This design was run with modified .lib files in place of the original ASAP7 PDK's. Gate delays, capacitances and power were changed (see the excerpt below), so these are not the results of the original ASAP7. The PDK's .lef, .gds and wire RC files are unchanged.

### config.mk
export PLATFORM = asap7
export DESIGN_NAME = bids_nch
export DESIGN_NICKNAME = d
export VERILOG_FILES = /design/src/rtl/bids_nch.sv
export SDC_FILE = /design/constraint.sdc
export NUM_CORES = 1
export LEC_CHECK = 0
export BC_NLDM_LIB_FILES = /design/modified/asap7sc7p5t_AO_RVT_FF_nldm_211120.lib /design/modified/asap7sc7p5t_INVBUF_RVT_FF_nldm_220122.lib /design/modified/asap7sc7p5t_OA_RVT_FF_nldm_211120.lib /design/modified/asap7sc7p5t_SIMPLE_RVT_FF_nldm_211120.lib /design/modified/asap7sc7p5t_SEQ_RVT_FF_nldm_220123.lib
export BUFFER_PORTS_ARGS = -buffer_cell BUFx3_ASAP7_75t_R
export CORE_AREA = 1 1 27.7 27.9
export CORNER = BC
export DETAILED_ROUTE_END_ITERATION = 6
export DIE_AREA = 0 0 28.7 28.9
export PLACE_DENSITY = 0.79
export SETUP_SLACK_MARGIN = 50.0
export SLEW_MARGIN = 10
export SYNTH_ARGS = -nofsm -noshare
export SYNTH_HDL_FRONTEND = slang
export SYNTH_SLANG_ARGS = --single-unit
### constraint.sdc
# times in ps, capacitances in fF
create_clock -name clk -period 1150 [get_ports clk]
set_input_delay 57.5 -clock clk [delete_from_list [all_inputs] [get_ports clk]]
set_output_delay 57.5 -clock clk [all_outputs]
set_load 1 [all_outputs]
### src/rtl/bids_nch.sv
// N-bidder timed-round bid controller: configured while unlocked, bids run in rounds.
// Optional retract support is built only when BIDS_RETRACT_EN is defined.
module bids_nch #(
    parameter int NUM_BIDDERS = 3,
    parameter int AMT_W       = 16,
    parameter int BAL_W       = 32,
    parameter int TIMER_W     = 16
) (
    input  logic                         clk,
    input  logic                         reset,
    input  logic [NUM_BIDDERS-1:0]       bid,
    input  logic [NUM_BIDDERS-1:0]       retract,
    input  logic [NUM_BIDDERS*AMT_W-1:0] bidAmt,
    input  logic                         c_start,
    input  logic [3:0]                   c_op,
    input  logic [31:0]                  c_data,
    output logic [NUM_BIDDERS-1:0]       ack,
    output logic [NUM_BIDDERS-1:0]       win,
    output logic [2*NUM_BIDDERS-1:0]     bidder_err,
    output logic [NUM_BIDDERS*BAL_W-1:0] balance,
    output logic [AMT_W-1:0]             maxBid,
    output logic                         ready,
    output logic                         roundOver,
    output logic [2:0]                   err
);
    localparam int SEL_W = $clog2(NUM_BIDDERS);

    typedef enum logic [1:0] {ST_UNLOCKED, ST_LOCKED, ST_ROUND} state_t;

    state_t                             state;
    logic [31:0]                        key;
    logic [SEL_W-1:0]                   sel;
    logic [NUM_BIDDERS-1:0]             mask;
    logic [TIMER_W-1:0]                 timer_reload;
    logic [TIMER_W-1:0]                 timer;
    logic [BAL_W-1:0]                   bid_cost;
    logic [NUM_BIDDERS-1:0][BAL_W-1:0]  bal_q, bal_n;
    logic                               lead_vld, lead_vld_n;
    logic [SEL_W-1:0]                   lead, lead_n;
    logic [AMT_W-1:0]                   max_q, max_n;
    logic [NUM_BIDDERS-1:0]             ack_n, win_n;
    logic [NUM_BIDDERS-1:0][1:0]        berr_n;
    logic                               round_end;

    assign balance   = bal_q;
    assign maxBid    = max_q;
    assign round_end = (state == ST_ROUND) && (timer == TIMER_W'(1));

`ifndef BIDS_RETRACT_EN
    logic unused_retract;
    assign unused_retract = ^retract;
`endif

    // Bidder side: retracts first, then bids in index order against a running max.
    always_comb begin
        logic [AMT_W-1:0] amt;
        logic [BAL_W:0]   need;
        amt        = '0;
        need       = '0;
        bal_n      = bal_q;
        lead_vld_n = lead_vld;
        lead_n     = lead;
        max_n      = max_q;
        ack_n      = '0;
        win_n      = '0;
        berr_n     = '0;
        if (state == ST_ROUND) begin
`ifdef BIDS_RETRACT_EN
            for (int i = 0; i < NUM_BIDDERS; i++) begin
                if (retract[i] && !bid[i]) begin
                    if (!mask[i]) begin
                        berr_n[i] = 2'b01;
                    end else if (lead_vld && lead == SEL_W'(i)) begin
                        lead_vld_n = 1'b0;
                        max_n      = '0;
                        ack_n[i]   = 1'b1;
                    end else begin
                        berr_n[i] = 2'b11;
                    end
                end
            end
`endif
            for (int i = 0; i < NUM_BIDDERS; i++) begin
                if (bid[i]) begin
                    amt  = bidAmt[i*AMT_W +: AMT_W];
                    need = (BAL_W+1)'(amt) + (BAL_W+1)'(bid_cost);
                    if (!mask[i]) begin
                        berr_n[i] = 2'b01;
                    end else if ({1'b0, bal_q[i]} < need) begin
                        berr_n[i] = 2'b10;
                    end else if (amt <= max_n) begin
                        berr_n[i] = 2'b11;
                    end else begin
                        bal_n[i]   = bal_q[i] - bid_cost;
                        lead_vld_n = 1'b1;
                        lead_n     = SEL_W'(i);
                        max_n      = amt;
                        ack_n[i]   = 1'b1;
                    end
                end
            end
            // Bids taken on the final edge still count toward the winner.
            if (round_end && lead_vld_n) begin
                win_n[lead_n] = 1'b1;
                bal_n[lead_n] = bal_n[lead_n] - BAL_W'(max_n);
            end
        end else begin
            for (int i = 0; i < NUM_BIDDERS; i++) begin
`ifdef BIDS_RETRACT_EN
                if (bid[i] || retract[i]) berr_n[i] = 2'b01;
`else
                if (bid[i]) berr_n[i] = 2'b01;
`endif
            end
        end
    end

    always_ff @(posedge clk) begin
        if (reset) begin
            state        <= ST_UNLOCKED;
            key          <= '0;
            sel          <= '0;
            mask         <= '1;
            timer_reload <= TIMER_W'(15);
            timer        <= '0;
            bid_cost     <= BAL_W'(1);
            bal_q        <= '0;
            lead_vld     <= 1'b0;
            lead         <= '0;
            max_q        <= '0;
            ack          <= '0;
            win          <= '0;
            bidder_err   <= '0;
            ready        <= 1'b1;
            roundOver    <= 1'b0;
            err          <= '0;
        end else begin
            ack        <= ack_n;
            win        <= win_n;
            bidder_err <= berr_n;
            bal_q      <= bal_n;
            lead_vld   <= lead_vld_n;
            lead       <= lead_n;
            max_q      <= max_n;
            roundOver  <= 1'b0;
            err        <= '0;
            if (state == ST_ROUND) begin
                timer <= timer - TIMER_W'(1);
                if (round_end) begin
                    state     <= ST_LOCKED;
                    ready     <= 1'b1;
                    roundOver <= 1'b1;
                end
            end else if (state == ST_LOCKED && c_start && timer_reload != '0) begin
                // A valid start wins over any opcode presented in the same cycle.
                state    <= ST_ROUND;
                ready    <= 1'b0;
                timer    <= timer_reload;
                max_q    <= '0;
                lead_vld <= 1'b0;
            end else begin
                case (c_op)
                    4'd0: begin
                        if (c_start) err <= (state == ST_UNLOCKED) ? 3'b011 : 3'b110;
                    end
                    4'd1: begin
                        if (c_data == key) state <= ST_UNLOCKED;
                        else               err   <= 3'b001;
                    end
                    4'd2: begin
                        if (state == ST_LOCKED) begin
                            err <= 3'b010;
                        end else begin
                            key   <= c_data;
                            state <= ST_LOCKED;
                        end
                    end
                    4'd3, 4'd4, 4'd5, 4'd6, 4'd7: begin
                        if (state == ST_LOCKED) begin
                            err <= 3'b010;
                        end else begin
                            case (c_op)
                                4'd3: begin
                                    if (c_data >= 32'(NUM_BIDDERS)) err <= 3'b100;
                                    else                            sel <= c_data[SEL_W-1:0];
                                end
                                4'd4:    bal_q[sel]   <= c_data[BAL_W-1:0];
                                4'd5:    mask         <= c_data[NUM_BIDDERS-1:0];
                                4'd6:    timer_reload <= c_data[TIMER_W-1:0];
                                default: bid_cost     <= c_data[BAL_W-1:0];
                            endcase
                        end
                    end
                    default: err <= 3'b100;
                endcase
            end
        end
    end
endmodule

### asap7_excerpts/config.mk
# Excerpt of asap7/config.mk
# A value set with ?= is a default, which the design's own settings replace.
export DONT_USE_CELLS          = *x1p*_ASAP7* *xp*_ASAP7*
export DONT_USE_CELLS          += SDF* ICG*
export PLACE_DENSITY ?= 0.60
export MIN_ROUTING_LAYER       ?= M2
export MIN_CLK_ROUTING_LAYER   ?= M4
export MAX_ROUTING_LAYER       ?= M7
### asap7_excerpts/tech.lef
# Excerpt of asap7/lef/asap7_tech_1x_201209.lef
LAYER M2
  TYPE ROUTING ;
  DIRECTION HORIZONTAL ;
  WIDTH 0.018 ;
  PITCH 0.045 0.036 ;
END M2
LAYER M3
  TYPE ROUTING ;
  DIRECTION VERTICAL ;
  PITCH 0.036 ;
  WIDTH 0.018 ;
END M3
LAYER M4
  TYPE ROUTING ;
  DIRECTION HORIZONTAL ;
  PITCH 0.048 ;
  WIDTH 0.024 ;
END M4
LAYER M5
  TYPE ROUTING ;
  DIRECTION VERTICAL ;
  PITCH 0.048 ;
  WIDTH 0.024 ;
END M5
LAYER M6
  TYPE ROUTING ;
  DIRECTION HORIZONTAL ;
  PITCH 0.064 ;
  WIDTH 0.032 ;
END M6
LAYER M7
  TYPE ROUTING ;
  DIRECTION VERTICAL ;
  PITCH 0.064 ;
  WIDTH 0.032 ;
  TYPE ROUTING ;
  DIRECTION VERTICAL ;
END M7
# Excerpt of asap7/lef/asap7sc7p5t_28_R_1x_220121a.lef
SITE asap7sc7p5t
  CLASS CORE ;
  SIZE 0.054 BY 0.270 ;
END asap7sc7p5t
### asap7_excerpts/setRC.tcl
# Excerpt of asap7/setRC.tcl
# Resistance in kohm and capacitance in fF, per um of wire. Final timing uses extracted values instead.
set_layer_rc -layer M2 -resistance 4.62311E-02 -capacitance 1.84542E-01
set_layer_rc -layer M3 -resistance 3.63251E-02 -capacitance 1.53955E-01
set_layer_rc -layer M4 -resistance 2.03083E-02 -capacitance 1.89434E-01
set_layer_rc -layer M5 -resistance 1.93005E-02 -capacitance 1.71593E-01
set_layer_rc -layer M6 -resistance 1.18619E-02 -capacitance 1.76146E-01
set_layer_rc -layer M7 -resistance 1.25311E-02 -capacitance 1.47030E-01
set_wire_rc -signal -resistance 3.23151E-02 -capacitance 1.73323E-01
set_wire_rc -clock -resistance 5.13971E-02 -capacitance 1.44549E-01
### asap7_excerpts/modified/cells.lib
/* Modified .lib (not the original ASAP7 values) */
/* Excerpt of the modified library that the flow read. It holds, for a selection of cell families,
   the type with the most instances after synthesis of the first run. It also covers part of the
   worst setup path after synthesis of the first run. Delay tables are given for some arcs of that
   path, cut to the rows and columns near its slews and loads. Where several tables fit an arc's
   edges, the slowest sets its delay; tables that set no delay on this path are left out. Further
   tables are examples, with their first few index points only. All files have the units and
   conditions of the first. Everything else is left out. */
/* /design/modified/asap7sc7p5t_AO_RVT_FF_nldm_211120.lib (modified) */
library (asap7sc7p5t_AO_RVT_FF_nldm_211120) {
  delay_model : table_lookup;
  capacitive_load_unit (1,ff);
  leakage_power_unit : "1pW";
  time_unit : "1ps";
  voltage_unit : "1V";
  nom_voltage : 0.77;
  lu_table_template (delay_template_7x7_x1) {
    variable_1 : input_net_transition;
    variable_2 : total_output_net_capacitance;
  }
  cell (AO21x1_ASAP7_75t_R) {
    area : 0.08748;
    leakage_power () {
      value : 63.1516;
    }
    pin (Y) {
      direction : output;
      function : "(A1 * A2) + (B)";
      timing () {
        related_pin : "A2";
        timing_sense : positive_unate;
        timing_type : combinational;
        cell_rise (delay_template_7x7_x1) {
          index_1 ("10, 20, 40");
          index_2 ("0.72, 1.44, 2.88, 5.76");
          values ( \
            "13.6353, 15.8799, 19.9102, 27.5347", \
            "15.7839, 18.0834, 22.1421, 29.7144", \
            "18.4563, 20.7427, 24.8619, 32.6198" \
          );
        }
      }
    }
    pin (A1) {
      direction : input;
      capacitance : 0.626208;
      rise_capacitance : 0.626208;
      fall_capacitance : 0.617713;
    }
    pin (A2) {
      direction : input;
      capacitance : 0.640515;
      rise_capacitance : 0.640515;
      fall_capacitance : 0.640341;
    }
    pin (B) {
      direction : input;
      capacitance : 0.640808;
      rise_capacitance : 0.633086;
      fall_capacitance : 0.640808;
    }
  }
}
/* /design/modified/asap7sc7p5t_INVBUF_RVT_FF_nldm_220122.lib (modified) */
library (asap7sc7p5t_INVBUF_RVT_FF_nldm_211120) {
  lu_table_template (delay_template_7x7_x1) {
    variable_1 : input_net_transition;
    variable_2 : total_output_net_capacitance;
  }
  cell (BUFx2_ASAP7_75t_R) {
    area : 0.0729;
    leakage_power () {
      value : 46.9684;
    }
    pin (Y) {
      direction : output;
      function : "A";
      timing () {
        related_pin : "A";
        timing_sense : positive_unate;
        timing_type : combinational;
        cell_rise (delay_template_7x7_x1) {
          index_1 ("5, 10, 20");
          index_2 ("1.44, 2.88, 5.76");
          values ( \
            "10.7797, 12.7225, 16.1674", \
            "12.075, 14.0128, 17.4598", \
            "14.3705, 16.2962, 19.7345" \
          );
        }
      }
    }
    pin (A) {
      direction : input;
      capacitance : 0.559731;
      rise_capacitance : 0.559731;
      fall_capacitance : 0.559405;
    }
  }
  cell (INVx1_ASAP7_75t_R) {
    area : 0.04374;
    leakage_power () {
      value : 24.7883;
    }
    pin (Y) {
      direction : output;
      function : "!A";
      timing () {
        related_pin : "A";
        timing_sense : negative_unate;
        timing_type : combinational;
        cell_rise (delay_template_7x7_x1) {
          index_1 ("20, 40, 80");
          index_2 ("0.72, 1.44, 2.88");
          values ( \
            "7.29653, 9.70586, 13.5024", \
            "9.72938, 12.9244, 18.0102", \
            "13.077, 17.4638, 24.2432" \
          );
        }
      }
    }
    pin (A) {
      direction : input;
      capacitance : 0.533298;
      rise_capacitance : 0.533269;
      fall_capacitance : 0.533298;
    }
  }
}
/* /design/modified/asap7sc7p5t_OA_RVT_FF_nldm_211120.lib (modified) */
library (asap7sc7p5t_OA_RVT_FF_nldm_211120) {
  lu_table_template (delay_template_7x7_x1) {
    variable_1 : input_net_transition;
    variable_2 : total_output_net_capacitance;
  }
  power_lut_template (power_template_7x7_x1) {
    variable_1 : input_transition_time;
    variable_2 : total_output_net_capacitance;
  }
  cell (OA211x2_ASAP7_75t_R) {
    area : 0.11664;
    leakage_power () {
      value : 87.896;
    }
    pin (Y) {
      direction : output;
      function : "(A1 * B * C) + (A2 * B * C)";
      internal_power () {
        related_pin : "C";
        when : "(!A1 * A2 * B)";
        rise_power (power_template_7x7_x1) {
          index_1 ("5, 10");
          index_2 ("1.44, 2.88");
          values ( \
            "0.217684, 0.223375", \
            "0.215665, 0.221163" \
          );
        }
      }
    }
    pin (A1) {
      direction : input;
      capacitance : 0.432933;
      rise_capacitance : 0.429311;
      fall_capacitance : 0.432933;
    }
    pin (A2) {
      direction : input;
      capacitance : 0.456335;
      rise_capacitance : 0.456054;
      fall_capacitance : 0.456335;
    }
    pin (B) {
      direction : input;
      capacitance : 0.349614;
      rise_capacitance : 0.349614;
      fall_capacitance : 0.344233;
    }
    pin (C) {
      direction : input;
      capacitance : 0.357809;
      rise_capacitance : 0.357809;
      fall_capacitance : 0.351314;
    }
  }
  cell (OA21x2_ASAP7_75t_R) {
    area : 0.10206;
    pin (Y) {
      direction : output;
      function : "(A1 * B) + (A2 * B)";
      timing () {
        related_pin : "A1";
        timing_sense : positive_unate;
        timing_type : combinational;
        cell_rise (delay_template_7x7_x1) {
          index_1 ("10, 20");
          index_2 ("1.44, 2.88");
          values ( \
            "21.0506, 24.1662", \
            "24.4996, 27.5831" \
          );
        }
      }
    }
    pin (A1) {
      direction : input;
      capacitance : 0.494686;
      rise_capacitance : 0.488096;
      fall_capacitance : 0.494686;
    }
    pin (A2) {
      direction : input;
      capacitance : 0.518792;
      rise_capacitance : 0.518792;
      fall_capacitance : 0.518737;
    }
    pin (B) {
      direction : input;
      capacitance : 0.509057;
      rise_capacitance : 0.509057;
      fall_capacitance : 0.503402;
    }
  }
}
/* /design/modified/asap7sc7p5t_SIMPLE_RVT_FF_nldm_211120.lib (modified) */
library (asap7sc7p5t_SIMPLE_RVT_FF_nldm_250407) {
  lu_table_template (delay_template_7x7) {
    variable_1 : input_net_transition;
    variable_2 : total_output_net_capacitance;
  }
  power_lut_template (power_template_7x7) {
    variable_1 : input_transition_time;
    variable_2 : total_output_net_capacitance;
  }
  cell (AND2x2_ASAP7_75t_R) {
    area : 0.08748;
    cell_leakage_power : 49.3503;
    leakage_power () {
      value : 49.3503;
    }
    pin (Y) {
      direction : output;
      function : "(A * B)";
    }
    pin (A) {
      direction : input;
      capacitance : 0.565527;
      rise_capacitance : 0.565527;
      fall_capacitance : 0.554236;
    }
    pin (B) {
      direction : input;
      capacitance : 0.577011;
      rise_capacitance : 0.576139;
      fall_capacitance : 0.577011;
    }
  }
  cell (AND4x1_ASAP7_75t_R) {
    area : 0.10206;
    pin (Y) {
      direction : output;
      function : "(A * B * C * D)";
      timing () {
        related_pin : "C";
        timing_sense : positive_unate;
        timing_type : combinational;
        cell_rise (delay_template_7x7) {
          index_1 ("5, 10, 20");
          index_2 ("0.72, 1.44");
          values ( \
            "15.7087, 17.8442", \
            "16.2651, 18.4023", \
            "17.3281, 19.4599" \
          );
        }
      }
    }
    pin (A) {
      direction : input;
      capacitance : 0.65759;
      rise_capacitance : 0.656388;
      fall_capacitance : 0.65759;
    }
    pin (B) {
      direction : input;
      capacitance : 0.613859;
      rise_capacitance : 0.613859;
      fall_capacitance : 0.603316;
    }
    pin (C) {
      direction : input;
      capacitance : 0.612111;
      rise_capacitance : 0.612111;
      fall_capacitance : 0.600632;
    }
    pin (D) {
      direction : input;
      capacitance : 0.630056;
      rise_capacitance : 0.630056;
      fall_capacitance : 0.617848;
    }
  }
  cell (MAJx2_ASAP7_75t_R) {
    area : 0.13122;
    cell_leakage_power : 97.9634;
    leakage_power () {
      value : 97.9634;
    }
    pin (Y) {
      direction : output;
      function : "(A * B) + (A * C) + (B * C)";
      timing () {
        related_pin : "A";
        timing_sense : positive_unate;
        timing_type : combinational;
        when : "(B * !C)";
        cell_fall (delay_template_7x7) {
          index_1 ("20, 40");
          index_2 ("1.44, 2.88");
          values ( \
            "26.9948, 29.9256", \
            "32.9689, 35.9996" \
          );
        }
      }
    }
    pin (A) {
      direction : input;
      capacitance : 0.627085;
      rise_capacitance : 0.627085;
      fall_capacitance : 0.626794;
    }
    pin (B) {
      direction : input;
      capacitance : 1.18816;
      rise_capacitance : 1.17767;
      fall_capacitance : 1.18816;
    }
    pin (C) {
      direction : input;
      capacitance : 1.02321;
      rise_capacitance : 1.02078;
      fall_capacitance : 1.02321;
    }
  }
  cell (NAND2x1_ASAP7_75t_R) {
    area : 0.08748;
    cell_leakage_power : 70.1019;
    leakage_power () {
      value : 70.1019;
    }
    pin (Y) {
      direction : output;
      function : "(!A) + (!B)";
      timing () {
        related_pin : "A";
        timing_sense : negative_unate;
        timing_type : combinational;
        cell_rise (delay_template_7x7) {
          index_1 ("10, 20");
          index_2 ("1.44, 2.88");
          values ( \
            "13.3476, 17.9324", \
            "17.1884, 21.9539" \
          );
        }
      }
    }
    pin (A) {
      direction : input;
      capacitance : 0.776866;
      rise_capacitance : 0.776866;
      fall_capacitance : 0.752623;
    }
    pin (B) {
      direction : input;
      capacitance : 0.777996;
      rise_capacitance : 0.776837;
      fall_capacitance : 0.777996;
    }
  }
  cell (NOR2x1_ASAP7_75t_R) {
    area : 0.08748;
    cell_leakage_power : 25.2301;
    leakage_power () {
      value : 25.2301;
    }
    pin (Y) {
      direction : output;
      function : "(!A * !B)";
      timing () {
        related_pin : "B";
        timing_sense : negative_unate;
        timing_type : combinational;
        cell_fall (delay_template_7x7) {
          index_1 ("10, 20, 40");
          index_2 ("0.72, 1.44");
          values ( \
            "6.52624, 8.34653", \
            "8.10547, 10.5124", \
            "10.2269, 13.3555" \
          );
        }
      }
    }
    pin (A) {
      direction : input;
      capacitance : 1.08944;
      rise_capacitance : 1.05275;
      fall_capacitance : 1.08944;
    }
    pin (B) {
      direction : input;
      capacitance : 1.10419;
      rise_capacitance : 1.10419;
      fall_capacitance : 1.10223;
    }
  }
  cell (OR3x1_ASAP7_75t_R) {
    area : 0.08748;
    cell_leakage_power : 72.0786;
    leakage_power () {
      value : 72.0786;
    }
    pin (Y) {
      direction : output;
      function : "(A) + (B) + (C)";
      timing () {
        related_pin : "A";
        timing_sense : positive_unate;
        timing_type : combinational;
        cell_rise (delay_template_7x7) {
          index_1 ("5, 10, 20");
          index_2 ("0.72, 1.44");
          values ( \
            "8.68741, 10.4975", \
            "9.91121, 11.7236", \
            "11.5828, 13.4213" \
          );
        }
      }
    }
    pin (A) {
      direction : input;
      capacitance : 0.516419;
      rise_capacitance : 0.516419;
      fall_capacitance : 0.515449;
    }
    pin (B) {
      direction : input;
      capacitance : 0.484418;
      rise_capacitance : 0.475153;
      fall_capacitance : 0.484418;
    }
    pin (C) {
      direction : input;
      capacitance : 0.510552;
      rise_capacitance : 0.500199;
      fall_capacitance : 0.510552;
    }
  }
  cell (XNOR2x2_ASAP7_75t_R) {
    area : 0.16038;
    cell_leakage_power : 137.385;
    leakage_power () {
      value : 137.385;
    }
    pin (Y) {
      direction : output;
      function : "(A * B) + (!A * !B)";
      internal_power () {
        related_pin : "B";
        rise_power (power_template_7x7) {
          index_1 ("5, 10, 20");
          index_2 ("1.44, 2.88");
          values ( \
            "0.973758, 0.989125", \
            "0.964455, 0.978903", \
            "0.958816, 0.973552" \
          );
        }
      }
    }
    pin (A) {
      direction : input;
      capacitance : 0.919904;
      rise_capacitance : 0.914455;
      fall_capacitance : 0.919904;
    }
    pin (B) {
      direction : input;
      capacitance : 0.862189;
      rise_capacitance : 0.862189;
      fall_capacitance : 0.780484;
    }
  }
  cell (XOR2x2_ASAP7_75t_R) {
    area : 0.16038;
    pin (Y) {
      direction : output;
      function : "(A * !B) + (!A * B)";
      timing () {
        related_pin : "B";
        timing_sense : non_unate;
        timing_type : combinational;
        cell_rise (delay_template_7x7) {
          index_1 ("20, 40, 80");
          index_2 ("1.44, 2.88, 5.76");
          values ( \
            "32.3216, 35.3123, 40.4097", \
            "37.3705, 40.3478, 45.4386", \
            "44.7303, 47.7116, 52.8121" \
          );
        }
      }
    }
    pin (A) {
      direction : input;
      capacitance : 0.846452;
      rise_capacitance : 0.780911;
      fall_capacitance : 0.846452;
    }
    pin (B) {
      direction : input;
      capacitance : 0.919479;
      rise_capacitance : 0.919479;
      fall_capacitance : 0.91392;
    }
  }
}
/* /design/modified/asap7sc7p5t_SEQ_RVT_FF_nldm_220123.lib (modified) */
library (asap7sc7p5t_SEQ_RVT_FF_nldm_220123) {
  lu_table_template (delay_template_7x7) {
    variable_1 : input_net_transition;
    variable_2 : total_output_net_capacitance;
  }
  power_lut_template (passive_power_template_7x1) {
    variable_1 : input_transition_time;
  }
  cell (DFFHQNx1_ASAP7_75t_R) {
    area : 0.2916;
    leakage_power () {
      value : 128.093;
    }
    pin (QN) {
      direction : output;
      function : "IQN";
      timing () {
        related_pin : "CLK";
        timing_sense : non_unate;
        timing_type : rising_edge;
        cell_rise (delay_template_7x7) {
          index_1 ("5, 10");
          index_2 ("0.72, 1.44, 2.88");
          values ( \
            "27.0039, 29.669, 34.0263", \
            "28.2622, 30.8954, 35.2578" \
          );
        }
      }
    }
    pin (CLK) {
      direction : input;
      capacitance : 0.396728;
      rise_capacitance : 0.393261;
      fall_capacitance : 0.396728;
      internal_power () {
        when : "(!D * !QN)";
        fall_power (passive_power_template_7x1) {
          index_1 ("5, 10");
          values ( \
            "0.627747, 0.62268" \
          );
        }
      }
    }
    pin (D) {
      direction : input;
      capacitance : 0.472226;
      rise_capacitance : 0.472226;
      fall_capacitance : 0.470635;
    }
    ff (IQN,IQNN) {
      clocked_on : "CLK";
      next_state : "!D";
    }
  }
}
The following results are with the modified .lib, not the original.
The excerpt's cells in the synthesized netlist of the first run
Cells by type
  BUFx2: number 381, area 27.775 um^2
  AO21x1: number 320, area 27.994 um^2
  NAND2x1: number 305, area 26.681 um^2
  INVx1: number 305, area 13.341 um^2
  XNOR2x2: number 276, area 44.265 um^2
  OA211x2: number 245, area 28.577 um^2
  DFFHQNx1: number 235, area 68.526 um^2
  AND2x2: number 222, area 19.421 um^2
  MAJx2: number 172, area 22.570 um^2
  NOR2x1: number 141, area 12.335 um^2
  OA21x2: number 125, area 12.758 um^2
  OR3x1: number 124, area 10.848 um^2
  XOR2x2: number 104, area 16.680 um^2
  AND4x1: number 56, area 5.715 um^2
  types not in the excerpt (33): number 850, area 104.947 um^2
  total: number 3861, area 442.430 um^2

Worst setup path after synthesis of the first run, arc by arc
No wires, ideal clock.
Launch
  path kind: flip-flop to flip-flop
  clock arrival at the launching flip-flop: 0.0 ps
Arc by arc
  DFFHQNx1: timing arc CLK to QN, edge in and out rise to rise, input transition 0.0 ps, load capacitance 0.56 fF, arc delay 25.1 ps
  BUFx2: timing arc A to Y, edge in and out rise to rise, input transition 9.2 ps, load capacitance 5.06 fF, arc delay 16.4 ps
  INVx2: timing arc A to Y, edge in and out rise to fall, input transition 15.1 ps, load capacitance 6.62 fF, arc delay 11.5 ps
  NAND2x1: timing arc A to Y, edge in and out fall to rise, input transition 15.9 ps, load capacitance 1.57 fF, arc delay 16.0 ps
  FAx1: timing arc CI to CON, edge in and out rise to fall, input transition 19.0 ps, load capacitance 1.56 fF, arc delay 21.7 ps
  INVx1: timing arc A to Y, edge in and out fall to rise, input transition 38.4 ps, load capacitance 1.57 fF, arc delay 13.1 ps
  FAx1: timing arc CI to CON, edge in and out rise to fall, input transition 15.9 ps, load capacitance 1.81 fF, arc delay 21.8 ps
  FAx1: timing arc CON to SN, edge in and out fall to rise, input transition 38.0 ps, load capacitance 1.45 fF, arc delay 23.9 ps
  XOR2x2: timing arc B to Y, edge in and out rise to rise, input transition 45.6 ps, load capacitance 0.36 fF, arc delay 36.2 ps
  OA211x2: timing arc C to Y, edge in and out rise to rise, input transition 7.4 ps, load capacitance 1.10 fF, arc delay 24.3 ps
  NOR2x1: timing arc B to Y, edge in and out rise to fall, input transition 11.3 ps, load capacitance 1.02 fF, arc delay 7.5 ps
  MAJx2: timing arc C to Y, edge in and out fall to fall, input transition 9.3 ps, load capacitance 1.19 fF, arc delay 23.4 ps
  [22 not listed]
  AO21x1: timing arc A2 to Y, edge in and out rise to rise, input transition 14.6 ps, load capacitance 3.62 fF, arc delay 22.9 ps
  FAx1: timing arc B to CON, edge in and out rise to fall, input transition 24.1 ps, load capacitance 1.55 fF, arc delay 24.4 ps
  MAJx2: timing arc A to Y, edge in and out fall to fall, input transition 31.7 ps, load capacitance 0.86 fF, arc delay 29.3 ps
  OAI21x1: timing arc A2 to Y, edge in and out fall to rise, input transition 9.3 ps, load capacitance 1.85 fF, arc delay 14.1 ps
  OA31x2: timing arc A3 to Y, edge in and out rise to rise, input transition 20.9 ps, load capacitance 3.20 fF, arc delay 31.5 ps
  OA21x2: timing arc A1 to Y, edge in and out rise to rise, input transition 18.2 ps, load capacitance 1.44 fF, arc delay 23.9 ps
  OA211x2: timing arc A1 to Y, edge in and out rise to rise, input transition 10.8 ps, load capacitance 1.19 fF, arc delay 25.0 ps
  AND4x1: timing arc C to Y, edge in and out rise to rise, input transition 11.5 ps, load capacitance 1.39 fF, arc delay 18.4 ps
  XNOR2x1: timing arc A to Y, edge in and out rise to rise, input transition 10.8 ps, load capacitance 1.79 fF, arc delay 20.4 ps
  AO21x1: timing arc A2 to Y, edge in and out rise to rise, input transition 20.1 ps, load capacitance 0.46 fF, arc delay 15.0 ps
  OA211x2: timing arc A2 to Y, edge in and out rise to rise, input transition 6.6 ps, load capacitance 0.56 fF, arc delay 21.4 ps
  BUFx2: timing arc A to Y, edge in and out rise to rise, input transition 9.3 ps, load capacitance 0.47 fF, arc delay 10.6 ps
End of the path
  arrival time: 1009.0 ps
  required time: 1138.2 ps
  path slack: 129.2 ps

The following results are with the modified .lib, not the original.
==> results of run 1 <==
==> critical path, delay by kind of cell, from the launching register on <==
| family | cells | cell delay, ps |
|---|---|---|
| DFF | 1 | 49 |
| buffers and inverters | 4 | 79 |
| xor gates and xnor gates | 3 | 82 |
| and+or+nand+nor | 13 | 254 |
| AOI/OAI and AO/OA | 17 | 550 |
==> per-layer routing <==
layer | global-route usage (%) | vias to the layer above | share of wire [%]
M1 | - | 13375 | -
M2 | 43.5 | 20752 | 31
M3 | 39.5 | 4158 | 48
M4 | 6.26 | 446 | 17
M5 | 3.90 | 14 | 3.5
M6 | 0.00739 | 2 | 0.093
M7 | 0.149 | - | 0.079
==> power by group through the flow <==
stage	Sequential [mW]	Combinational [mW]	Clock, mW
2_1_floorplan	0.296	0.983	0
3_3_place_gp	0.304	1.11	0
6_report	0.297	1.15	0.198
5_1_grt	0.297	1.17	0.204
3_5_place_dp	0.304	1.12	0
4_1_cts	0.297	1.12	0.195
==> layout by cell type (no fill, tap or decap), types with 10 or more instances in the layout <==
cell type,count
OR5x1,10
AO221x1,92
OA22x2,16
OA211x2,245
AND4x1,56
AOI211x1,29
OR2x2,69
XNOR2x2,276
BUFx16f,12
FAx1,13
BUFx3,291
XNOR2x1,10
AO211x2,11
NOR3x1,11
AND5x1,15
NAND2x1,301
AOI21x1,77
NOR2x1,141
AO32x1,44
AOI221x1,13
OAI22x1,14
AND2x2,222
AO21x1,315
XOR2x2,104
MAJx2,172
AND3x1,191
OA21x2,125
OR3x1,124
AO22x1,41
OAI21x1,43
OR4x1,45
AOI22x1,36
INVx1,302
DFFHQNx1,233
==> area by class of cell <==
type,count,area [sq um]
inverter,308,13.6
clock buffer,16,4.55
multi-input combinational,2920,332
sequential,235,68.6
tap,248,7.23
timing repair buffer,301,26.9
fill,4107,257
clock inverter,10,1.60
==> worst max path at each step <==
| stage | from | slack, ps | endpoint | depth (start not counted) |
|---|---|---|---|---|
| 4_1_cts | bid_cost[4]$_SDFFE_PP0P_ | 52 | balance[62]$_SDFF_PP0_ | 37 |
| 3_3_place_gp | bidAmt[16] | 9 | balance[16]$_SDFF_PP0_ | 41 |
| 2_1_floorplan | bid_cost[0]$_SDFFE_PP1P_ | 129 | balance[62]$_SDFF_PP0_ | 44 |
| 5_1_grt | bid_cost[0]$_SDFFE_PP1P_ | 48 | balance[54]$_SDFF_PP0_ | 42 |
| 3_5_place_dp | bidAmt[16] | 9 | balance[16]$_SDFF_PP0_ | 41 |
| 6_report | bid_cost[2]$_SDFFE_PP0P_ | 42 | balance[54]$_SDFF_PP0_ | 37 |
==> flip-flops by register name (all words and copies together), names as in the netlist, 6 cells and up <==
signal,cells
maxBid,16
timer,16
key,32
timer_reload,16
balance,96
bid_cost,32
bidder_err,6
==> synthesized netlist by cell type, types with 10 or more instances <==
| library cell | number | area [sq um] |
|---|---|---|
| AO211x2 | 11 | 2.57 |
| OR5x1 | 11 | 1.28 |
| AO21x1 | 320 | 28.0 |
| OR4x1 | 45 | 4.59 |
| NAND2x1 | 305 | 26.7 |
| FAx1 | 13 | 2.65 |
| BUFx2 | 381 | 27.8 |
| AOI211x1 | 29 | 5.07 |
| OA211x2 | 245 | 28.6 |
| MAJx2 | 172 | 22.6 |
| AO22x1 | 41 | 5.38 |
| AOI21x1 | 77 | 8.98 |
| OA21x2 | 125 | 12.8 |
| AOI221x1 | 13 | 2.65 |
| AOI22x1 | 36 | 5.25 |
| NOR2x1 | 141 | 12.3 |
| DFFHQNx1 | 235 | 68.5 |
| XOR2x2 | 104 | 16.7 |
| AND3x1 | 191 | 16.7 |
| OR3x1 | 124 | 10.8 |
| OAI21x1 | 43 | 5.02 |
| NAND3x1 | 12 | 1.92 |
| INVx1 | 305 | 13.3 |
| OR2x2 | 69 | 6.04 |
| BUFx3 | 14 | 1.22 |
| XNOR2x2 | 276 | 44.3 |
| AND5x1 | 15 | 1.75 |
| XNOR2x1 | 10 | 1.75 |
| AO221x1 | 95 | 13.9 |
| AO32x1 | 44 | 5.13 |
| AND4x1 | 56 | 5.72 |
| OAI22x1 | 14 | 2.04 |
| AND2x2 | 222 | 19.4 |
| OA22x2 | 16 | 2.33 |
| NOR3x1 | 11 | 1.76 |
==> kinds of logic (layout without fill, tap and decap cells) <==
family | count (synthesis) | in the layout | synth area share [%]
and+or+nand+nor | 1204 | 1204 | 24.7
AOI/OAI and AO/OA | 1141 | 1141 | 30.2
buffers and inverters | 706 | 635 | 9.70
xor gates and xnor gates | 390 | 390 | 14.2
DFF | 235 | 235 | 15.5
adders and majority gates | 185 | 185 | 5.70
==> per-stage QoR <==
step	area (sq um)	hold slack (ps)
finish	454	6.80
global route	454	5.76
CTS	452	5.57
detailed placement	446	34.2
global placement	446	33.8
floorplan	442	32.6
==> timing repair <==
action,in CTS,in global routing
pin swaps,1,20
setup buffers,2,17
setup endpoints to repair,27,62
hold buffers,0,0
resized for setup,3,19
==> flow_summary.json, run 1 <==
{
  "post-route-drc-count": 0,
  "clk_latency_ps": 57,
  "async_flop_share_pct": 0,
  "wl_m4_mm": 2.44,
  "start_util_pct": 62.2,
  "worst-path-max-fanout": 31,
  "path_clk_slew_ps": 15,
  "r2r-end": "balance[54]$_SDFF_PP0_",
  "p_int_mw": 0.947,
  "finalNetCount": 3887,
  "post_synth_inst_count": 3861,
  "violations": "max-slew violations",
  "hold_class": "in2reg",
  "grt_pass1_wl_mm": 19.6,
  "ff2ff_setup_slack_ps": 42,
  "dp_cells": 3993,
  "hold_depth": 2,
  "ys.flop_type": "DFFHQNx1",
  "p_total_mw": 1.64,
  "core_region_area_sq_um": 712,
  "post-route-min-period_ps": 1108,
  "run_status": "complete, but fails checks",
  "cap_violations": 0,
  "ctsHtreeMaxLevel": 1,
  "wl_m3_mm": 6.75,
  "die_w_um": 28.7,
  "crit_slowest_cell": "OA211x2",
  "antenna_cells": 0,
  "p_per_area_mw_per_mm2": 3620,
  "drt-initial-drc-count": 1178,
  "final_hold_viol_count": 0,
  "fmax_ghz": 0.903,
  "setup_viol": 0,
  "cp_common_cell": "OA211x2",
  "ir_drop_mv": 1.90,
  "ioPinCount": 222,
  "cts_sinks": 235,
  "endpoint_kind": "flip-flop",
  "finClkSkew_ps": 6.79,
  "cts_made_buffers": 15,
  "vias_per_cell": 9.60,
  "slew_headroom_pct": -12.5,
  "avgRoutedWirePerCell_um": 3.47,
  "grt_max_degree": 139,
  "p_leak_nw": 266,
  "r2r-start": "bid_cost[2]$_SDFFE_PP0P_",
  "fp.dieH_um": 28.9,
  "critPathRequiredTime_ps": 1200,
  "routed-via-count": 38747,
  "detail_route.first_pass.iterations": 5,
  "numPortBuffers": 218,
  "grt_pass1_vias": 31989,
  "avgSynthCellArea_sq_um": 0.115,
  "gp_congestion": 0.674,
  "syn_nets": 3967,
  "worst_ep_arrival_time_ps": 1158,
  "start_kind": "flip-flop",
  "clockBufferDepth": 3,
  "fin_crit_sh_pct": 96.3,
  "m2_length_mm": 4.29,
  "die-area_sq_um": 829,
  "combPwrFrac_pct": 69.9,
  "tns_ps": 0,
  "rr_worst_depth": 37,
  "setup_ws_ps": 42.3,
  "instances_no_fill": 4038,
  "routed_wirelength_mm": 14.0,
  "drv_slew": 75,
  "pre_cts_ws_ps": 8.59,
  "grt_overflow": 0,
  "num_rows": 99,
  "worstHoldEndpoint": "bidder_err[0]$_SDFF_PP0_",
  "cpPeakStageDelay_ps": 63,
  "fin_util_pct": 63.8,
  "worstSetupPathType": "reg2reg",
  "clock-root-buffer": "BUFx8",
  "layout-drive-gt1-share_pct": 42.9,
  "p_clk_share_pct": 12.1,
  "dp_hpwl_mm": 10.6,
  "yosys_register_bits": 235,
  "gr-usage-all-layers_pct": 19.2,
  "p_sw_mw": 0.695,
  "hp-start": "bid[0]",
  "rsz0062_at_grt": "false",
  "pwr-share-seq_pct": 18.1,
  "switching_share_pct": 42.3,
  "yosysWarnings": 1,
  "tightest_slew_ps": 360,
  "cts_tree": "done",
  "syn_to_final_growth_pct": 2.68,
  "netlist_area_sq_um": 442,
  "ant_nets": 0,
  "synthDistinctLibCells": 47,
  "synth-seq-area-share_pct": 15.5
}
(Power assumes the default switching activity.)
==> inputs of run 2 (changes only) <==
Clock period 1150 ps to 1130 ps, I/O delays scaled along.
The following results are with the modified .lib, not the original.
==> flow_summary.json, run 2 (synthesis results as in run 1) <==
{
  "detail_route.first_pass.iterations": 5,
  "slew_headroom_pct": 5.45,
  "worst-path-max-fanout": 30,
  "start_kind": "flip-flop",
  "cts_tree": "done",
  "fp.dieH_um": 28.9,
  "start_util_pct": 62.2,
  "drv_slew": 0,
  "critPathRequiredTime_ps": 1172,
  "clockBufferDepth": 3,
  "vias_per_cell": 9.54,
  "dp_hpwl_mm": 10.6,
  "die_w_um": 28.7,
  "cpPeakStageDelay_ps": 56,
  "hold_class": "in2reg",
  "setup_viol": 0,
  "final_hold_viol_count": 0,
  "top_layer": "M7",
  "finClkSkew_ps": 6.80,
  "wl_m4_mm": 2.44,
  "num_rows": 99,
  "routed_wirelength_mm": 14.0,
  "endpoint_kind": "flip-flop",
  "p_leak_nw": 267,
  "numPortBuffers": 218,
  "rsz0062_at_grt": "true",
  "cap_violations": 0,
  "finalNetCount": 3913,
  "worst_ep_arrival_time_ps": 1118,
  "cp_common_cell": "OA211x2",
  "fin_util_pct": 64.3,
  "m2_length_mm": 4.27,
  "fmax_ghz": 0.929,
  "grt_pass1_wl_mm": 19.6,
  "crit_slowest_cell": "OA211x2",
  "wl_m3_mm": 6.71,
  "grt_overflow": 0,
  "post-route-min-period_ps": 1076,
  "avgRoutedWirePerCell_um": 3.45,
  "largest_register_ffs": 96,
  "gp_congestion": 0.680,
  "tightest_slew_ps": 303,
  "post-route-drc-count": 0,
  "run_status": "complete, no violations",
  "layout_common_cells": "AO21x1 (315), BUFx3 (311), INVx1 (303)",
  "p_per_area_mw_per_mm2": 3690,
  "antenna_cells": 0,
  "cts_made_buffers": 15,
  "layout-drive-gt1-share_pct": 43.4,
  "clk_latency_ps": 57,
  "routed-via-count": 38776,
  "ir_drop_mv": 1.92,
  "core_region_area_sq_um": 712,
  "ctsHtreeMaxLevel": 1,
  "layout_commonest_cell": "AO21x1",
  "gr-usage-all-layers_pct": 19.2,
  "clock-root-buffer": "BUFx8",
  "grt_max_degree": 139,
  "ioPinCount": 222,
  "die-area_sq_um": 829,
  "drt-initial-drc-count": 1137,
  "grt_pass1_vias": 32082,
  "ant_nets": 0,
  "worstSetupPathType": "reg2reg",
  "syn_to_final_growth_pct": 3.42,
  "cts_sinks": 235,
  "tns_ps": 0,
  "fin_crit_sh_pct": 95.2,
  "path_clk_slew_ps": 11
}
-- run 2: cell types whose count changed in the layout (fill, tap and decap cells not counted), moves of 2 or more --
cell and change:
INVx2 -4, DFFHQNx1 -4, BUFx4f +4, DFFHQNx2 +4
AO221x1 +2, BUFx3 +20, AO221x2 -2, CKINVDCx6p67 +3
-- run 2: layer usage --
layer | track usage, % | vias up
M1 | - | 13428
M2 | 42.9 | 20784
M3 | 39.2 | 4058
M4 | 6.28 | 480
M5 | 4.64 | 18
M6 | 0.170 | 8
M7 | 0.203 | -
-- run 2: final cells by class --
type,count,area (sq um)
sequential,235,68.6
clock buffer,17,4.72
inverter,308,13.6
clock inverter,9,2.07
multi-input combinational,2920,332
timing repair buffer,327,29.3
fill,4036,254
tap,248,7.23
-- run 2: what timing repair did --
action	in CTS	in global routing
endpoints found under the setup margin	33	46
gates resized for setup	5	27
gates cloned	0	1
pin swaps	10	22
setup buffers	7	26
hold buffers	0	0
-- run 2: power breakdown --
group | switching [mW] | total (mW) | leakage, nW | internal, mW
clock | 0.117 | 0.205 | 3.19 | 0.0883
sequential | 0.0173 | 0.302 | 32.7 | 0.284
combinational | 0.579 | 1.18 | 231 | 0.604
total | 0.713 | 1.69 | 267 | 0.977
-- run 2: path summary, 6_finish.rpt --
check / startpoint / end / slack [ps] / depth (start not counted)
worst min register to register: timer[3]$_SDFFE_PP0P_ / timer[3]$_SDFFE_PP0P_ / 35 / 1
worst max-delay path: bid_cost[0]$_SDFFE_PP1P_ / balance[56]$_SDFF_PP0_ / 54 / 39
worst min-delay path: bid[1] / bidder_err[2]$_SDFF_PP0_ / 7 / 2
worst max register to register: bid_cost[0]$_SDFFE_PP1P_ / balance[56]$_SDFF_PP0_ / 54 / 39
-- run 2: critical path, delay by kind of cell (launching register included) --
family | cells | cell delay, ps
AOI/OAI and AO/OA | 17 | 461
and+or+nand+nor | 10 | 216
xor gates and xnor gates | 5 | 137
adders and majority gates | 3 | 84
buffers and inverters | 4 | 62
DFF | 1 | 38
-- run 2: stage by stage --
stage	worst slack [ps]	hold WS (ps)	cell area (sq um)	power (mW)	instances
after floorplan	109	32.6	442	1.30	3861
after global placement	24.2	33.8	447	1.45	4004
after detailed placement	16.7	34.5	447	1.45	4004
after CTS	51.0	3.85	455	1.65	4037
after global routing	46.9	4.26	458	1.72	4064
final	54.1	7.13	458	1.69	4064
==> inputs of run 3 (changes only) <==
Settings changed: PLACE_DENSITY 0.79 to 0.85.
The following results are with the modified .lib, not the original.
==> flow_summary.json, run 3 (synthesis results as in run 1) <==
{
  "drv_slew": 0,
  "crit_slowest_cell": "OA211x2",
  "final_hold_viol_count": 0,
  "critPathRequiredTime_ps": 1180,
  "cp_common_cell": "OA211x2",
  "vias_per_cell": 9.55,
  "die-area_sq_um": 829,
  "finalNetCount": 3889,
  "instances_no_fill": 4039,
  "clock-root-buffer": "BUFx8",
  "p_per_area_mw_per_mm2": 3700,
  "wl_m4_mm": 2.54,
  "start_util_pct": 62.2,
  "layout.area.seq_sq_um": 68.6,
  "multi_input_area_sq_um": 332,
  "hp-start": "bid[2]",
  "tightest_slew_ps": 263,
  "cts_made_buffers": 15,
  "grt_pass1_vias": 32389,
  "tns_ps": 0,
  "clockBufferDepth": 3,
  "clk_latency_ps": 57,
  "grt_max_degree": 139,
  "crit_buf_inv": 5,
  "nFillCells": 3863,
  "ctsHtreeMaxLevel": 1,
  "cts_tree": "done",
  "largest_register_ffs": 96,
  "num_rows": 99,
  "ioPinCount": 222,
  "antenna_cells": 0,
  "cap_violations": 0,
  "slew_headroom_pct": 17.9,
  "design_area_sq_um": 455,
  "ir_drop_mv": 2.30,
  "layout_common_cells": "AO21x1 (318), NAND2x1 (303), INVx1 (302)",
  "die_w_um": 28.7,
  "pre_cts_ws_ps": 5.23,
  "fp.dieH_um": 28.9,
  "dp_cells": 3994,
  "grt_overflow": 0,
  "detail_route.first_pass.iterations": 5,
  "dp_hpwl_mm": 10.4,
  "post-route-min-period_ps": 1081,
  "cpPeakStageDelay_ps": 61,
  "wl_m3_mm": 6.48,
  "rsz0062_at_grt": "false",
  "hold_class": "in2reg",
  "core_region_area_sq_um": 712,
  "finClkSkew_ps": 6.67,
  "drt-initial-drc-count": 1260,
  "ff2ff_setup_slack_ps": 49,
  "start_kind": "flip-flop",
  "routed_wirelength_mm": 13.8,
  "setup_viol": 0,
  "ant_nets": 0,
  "gr-usage-all-layers_pct": 18.9,
  "r2r-start": "bid_cost[12]$_SDFFE_PP0P_",
  "layout_commonest_cell": "AO21x1",
  "path_clk_slew_ps": 11,
  "m2_length_mm": 4.03,
  "fin_crit_sh_pct": 95.6,
  "cpLargestDelayFamily": "compound AO/OA/AOI/OAI gates",
  "critPathLaunch": "bid_cost[12]$_SDFFE_PP0P_",
  "fmax_ghz": 0.925,
  "run_status": "complete, no violations",
  "p_leak_nw": 266,
  "p_total_mw": 1.68,
  "numPortBuffers": 218,
  "worst-path-max-fanout": 28,
  "cts_sinks": 235,
  "avgRoutedWirePerCell_um": 3.41,
  "grt_pass1_wl_mm": 19.4,
  "setup_ws_ps": 49.4,
  "syn_to_final_growth_pct": 2.74,
  "routed-via-count": 38589,
  "post-route-drc-count": 0,
  "worstSetupPathType": "reg2reg",
  "gp_congestion": 0.681,
  "worst_ep_arrival_time_ps": 1130,
  "hold_buffers": 0,
  "layout-drive-gt1-share_pct": 42.7,
  "place_area_sq_um": 446,
  "endpoint_kind": "flip-flop"
}
## run 3: worst paths after layout
check | to | cells after the start
hold / removal | bidder_err[4]$_SDFF_PP0_ | 2
setup / recovery | balance[86]$_SDFF_PP0_ | 38
hold reg to reg | timer[3]$_SDFFE_PP0P_ | 1
setup reg to reg | balance[86]$_SDFF_PP0_ | 38
## run 3: area by class of cell
class | count | area share [%]
Inverter | 308 | 2.99
Clock inverter | 5 | 0.234
Tap cell | 248 | 1.59
Multi-Input combinational cell | 2920 | 73.0
Timing Repair Buffer | 303 | 5.98
Sequential cell | 235 | 15.1
Clock buffer | 20 | 1.14
## run 3: where the power goes
part | leakage, nW | internal, mW | switching [mW] | total, mW
Clock | 3.23 | 0.0927 | 0.117 | 0.209
Combinational | 230 | 0.598 | 0.573 | 1.17
Sequential | 32.6 | 0.285 | 0.0174 | 0.302
Total | 266 | 0.975 | 0.708 | 1.68
## run 3: what timing repair did
action | CTS | global route
pin swaps | 2 | 13
endpoints found under the setup margin | 53 | 43
setup buffers | 1 | 19
gates resized for setup | 5 | 11
gates cloned | 0 | 0
## run 3: stage by stage
stage | utilization [%] | hold slack, ps
floorplan | - | 32.6
global placement | 62.7 | 33.8
detailed placement | 62.7 | 34.4
CTS | 63.6 | 4.82
global route | 63.9 | 6.31
finish | 63.9 | 8.36
## run 3: metal layers
| layer | share of wire, % | GRT usage, % | up-vias |
|---|---|---|---|
| M1 | - | - | 13378 |
| M2 | 29 | 41.6 | 20376 |
| M3 | 47 | 38.2 | 4250 |
| M4 | 18 | 6.65 | 569 |
| M5 | 5.2 | 5.66 | 12 |
| M6 | 0.058 | 0 | 4 |
| M7 | 0.087 | 0.142 | - |
## run 3: worst reg2reg max path: cells and delay by family, from the launching register on
kind	cells	stage delay, ps
AOI/OAI and AO/OA	18	585
xor gates and xnor gates	3	86
buffers and inverters	5	137
DFF	1	46
and+or+nand+nor	12	220
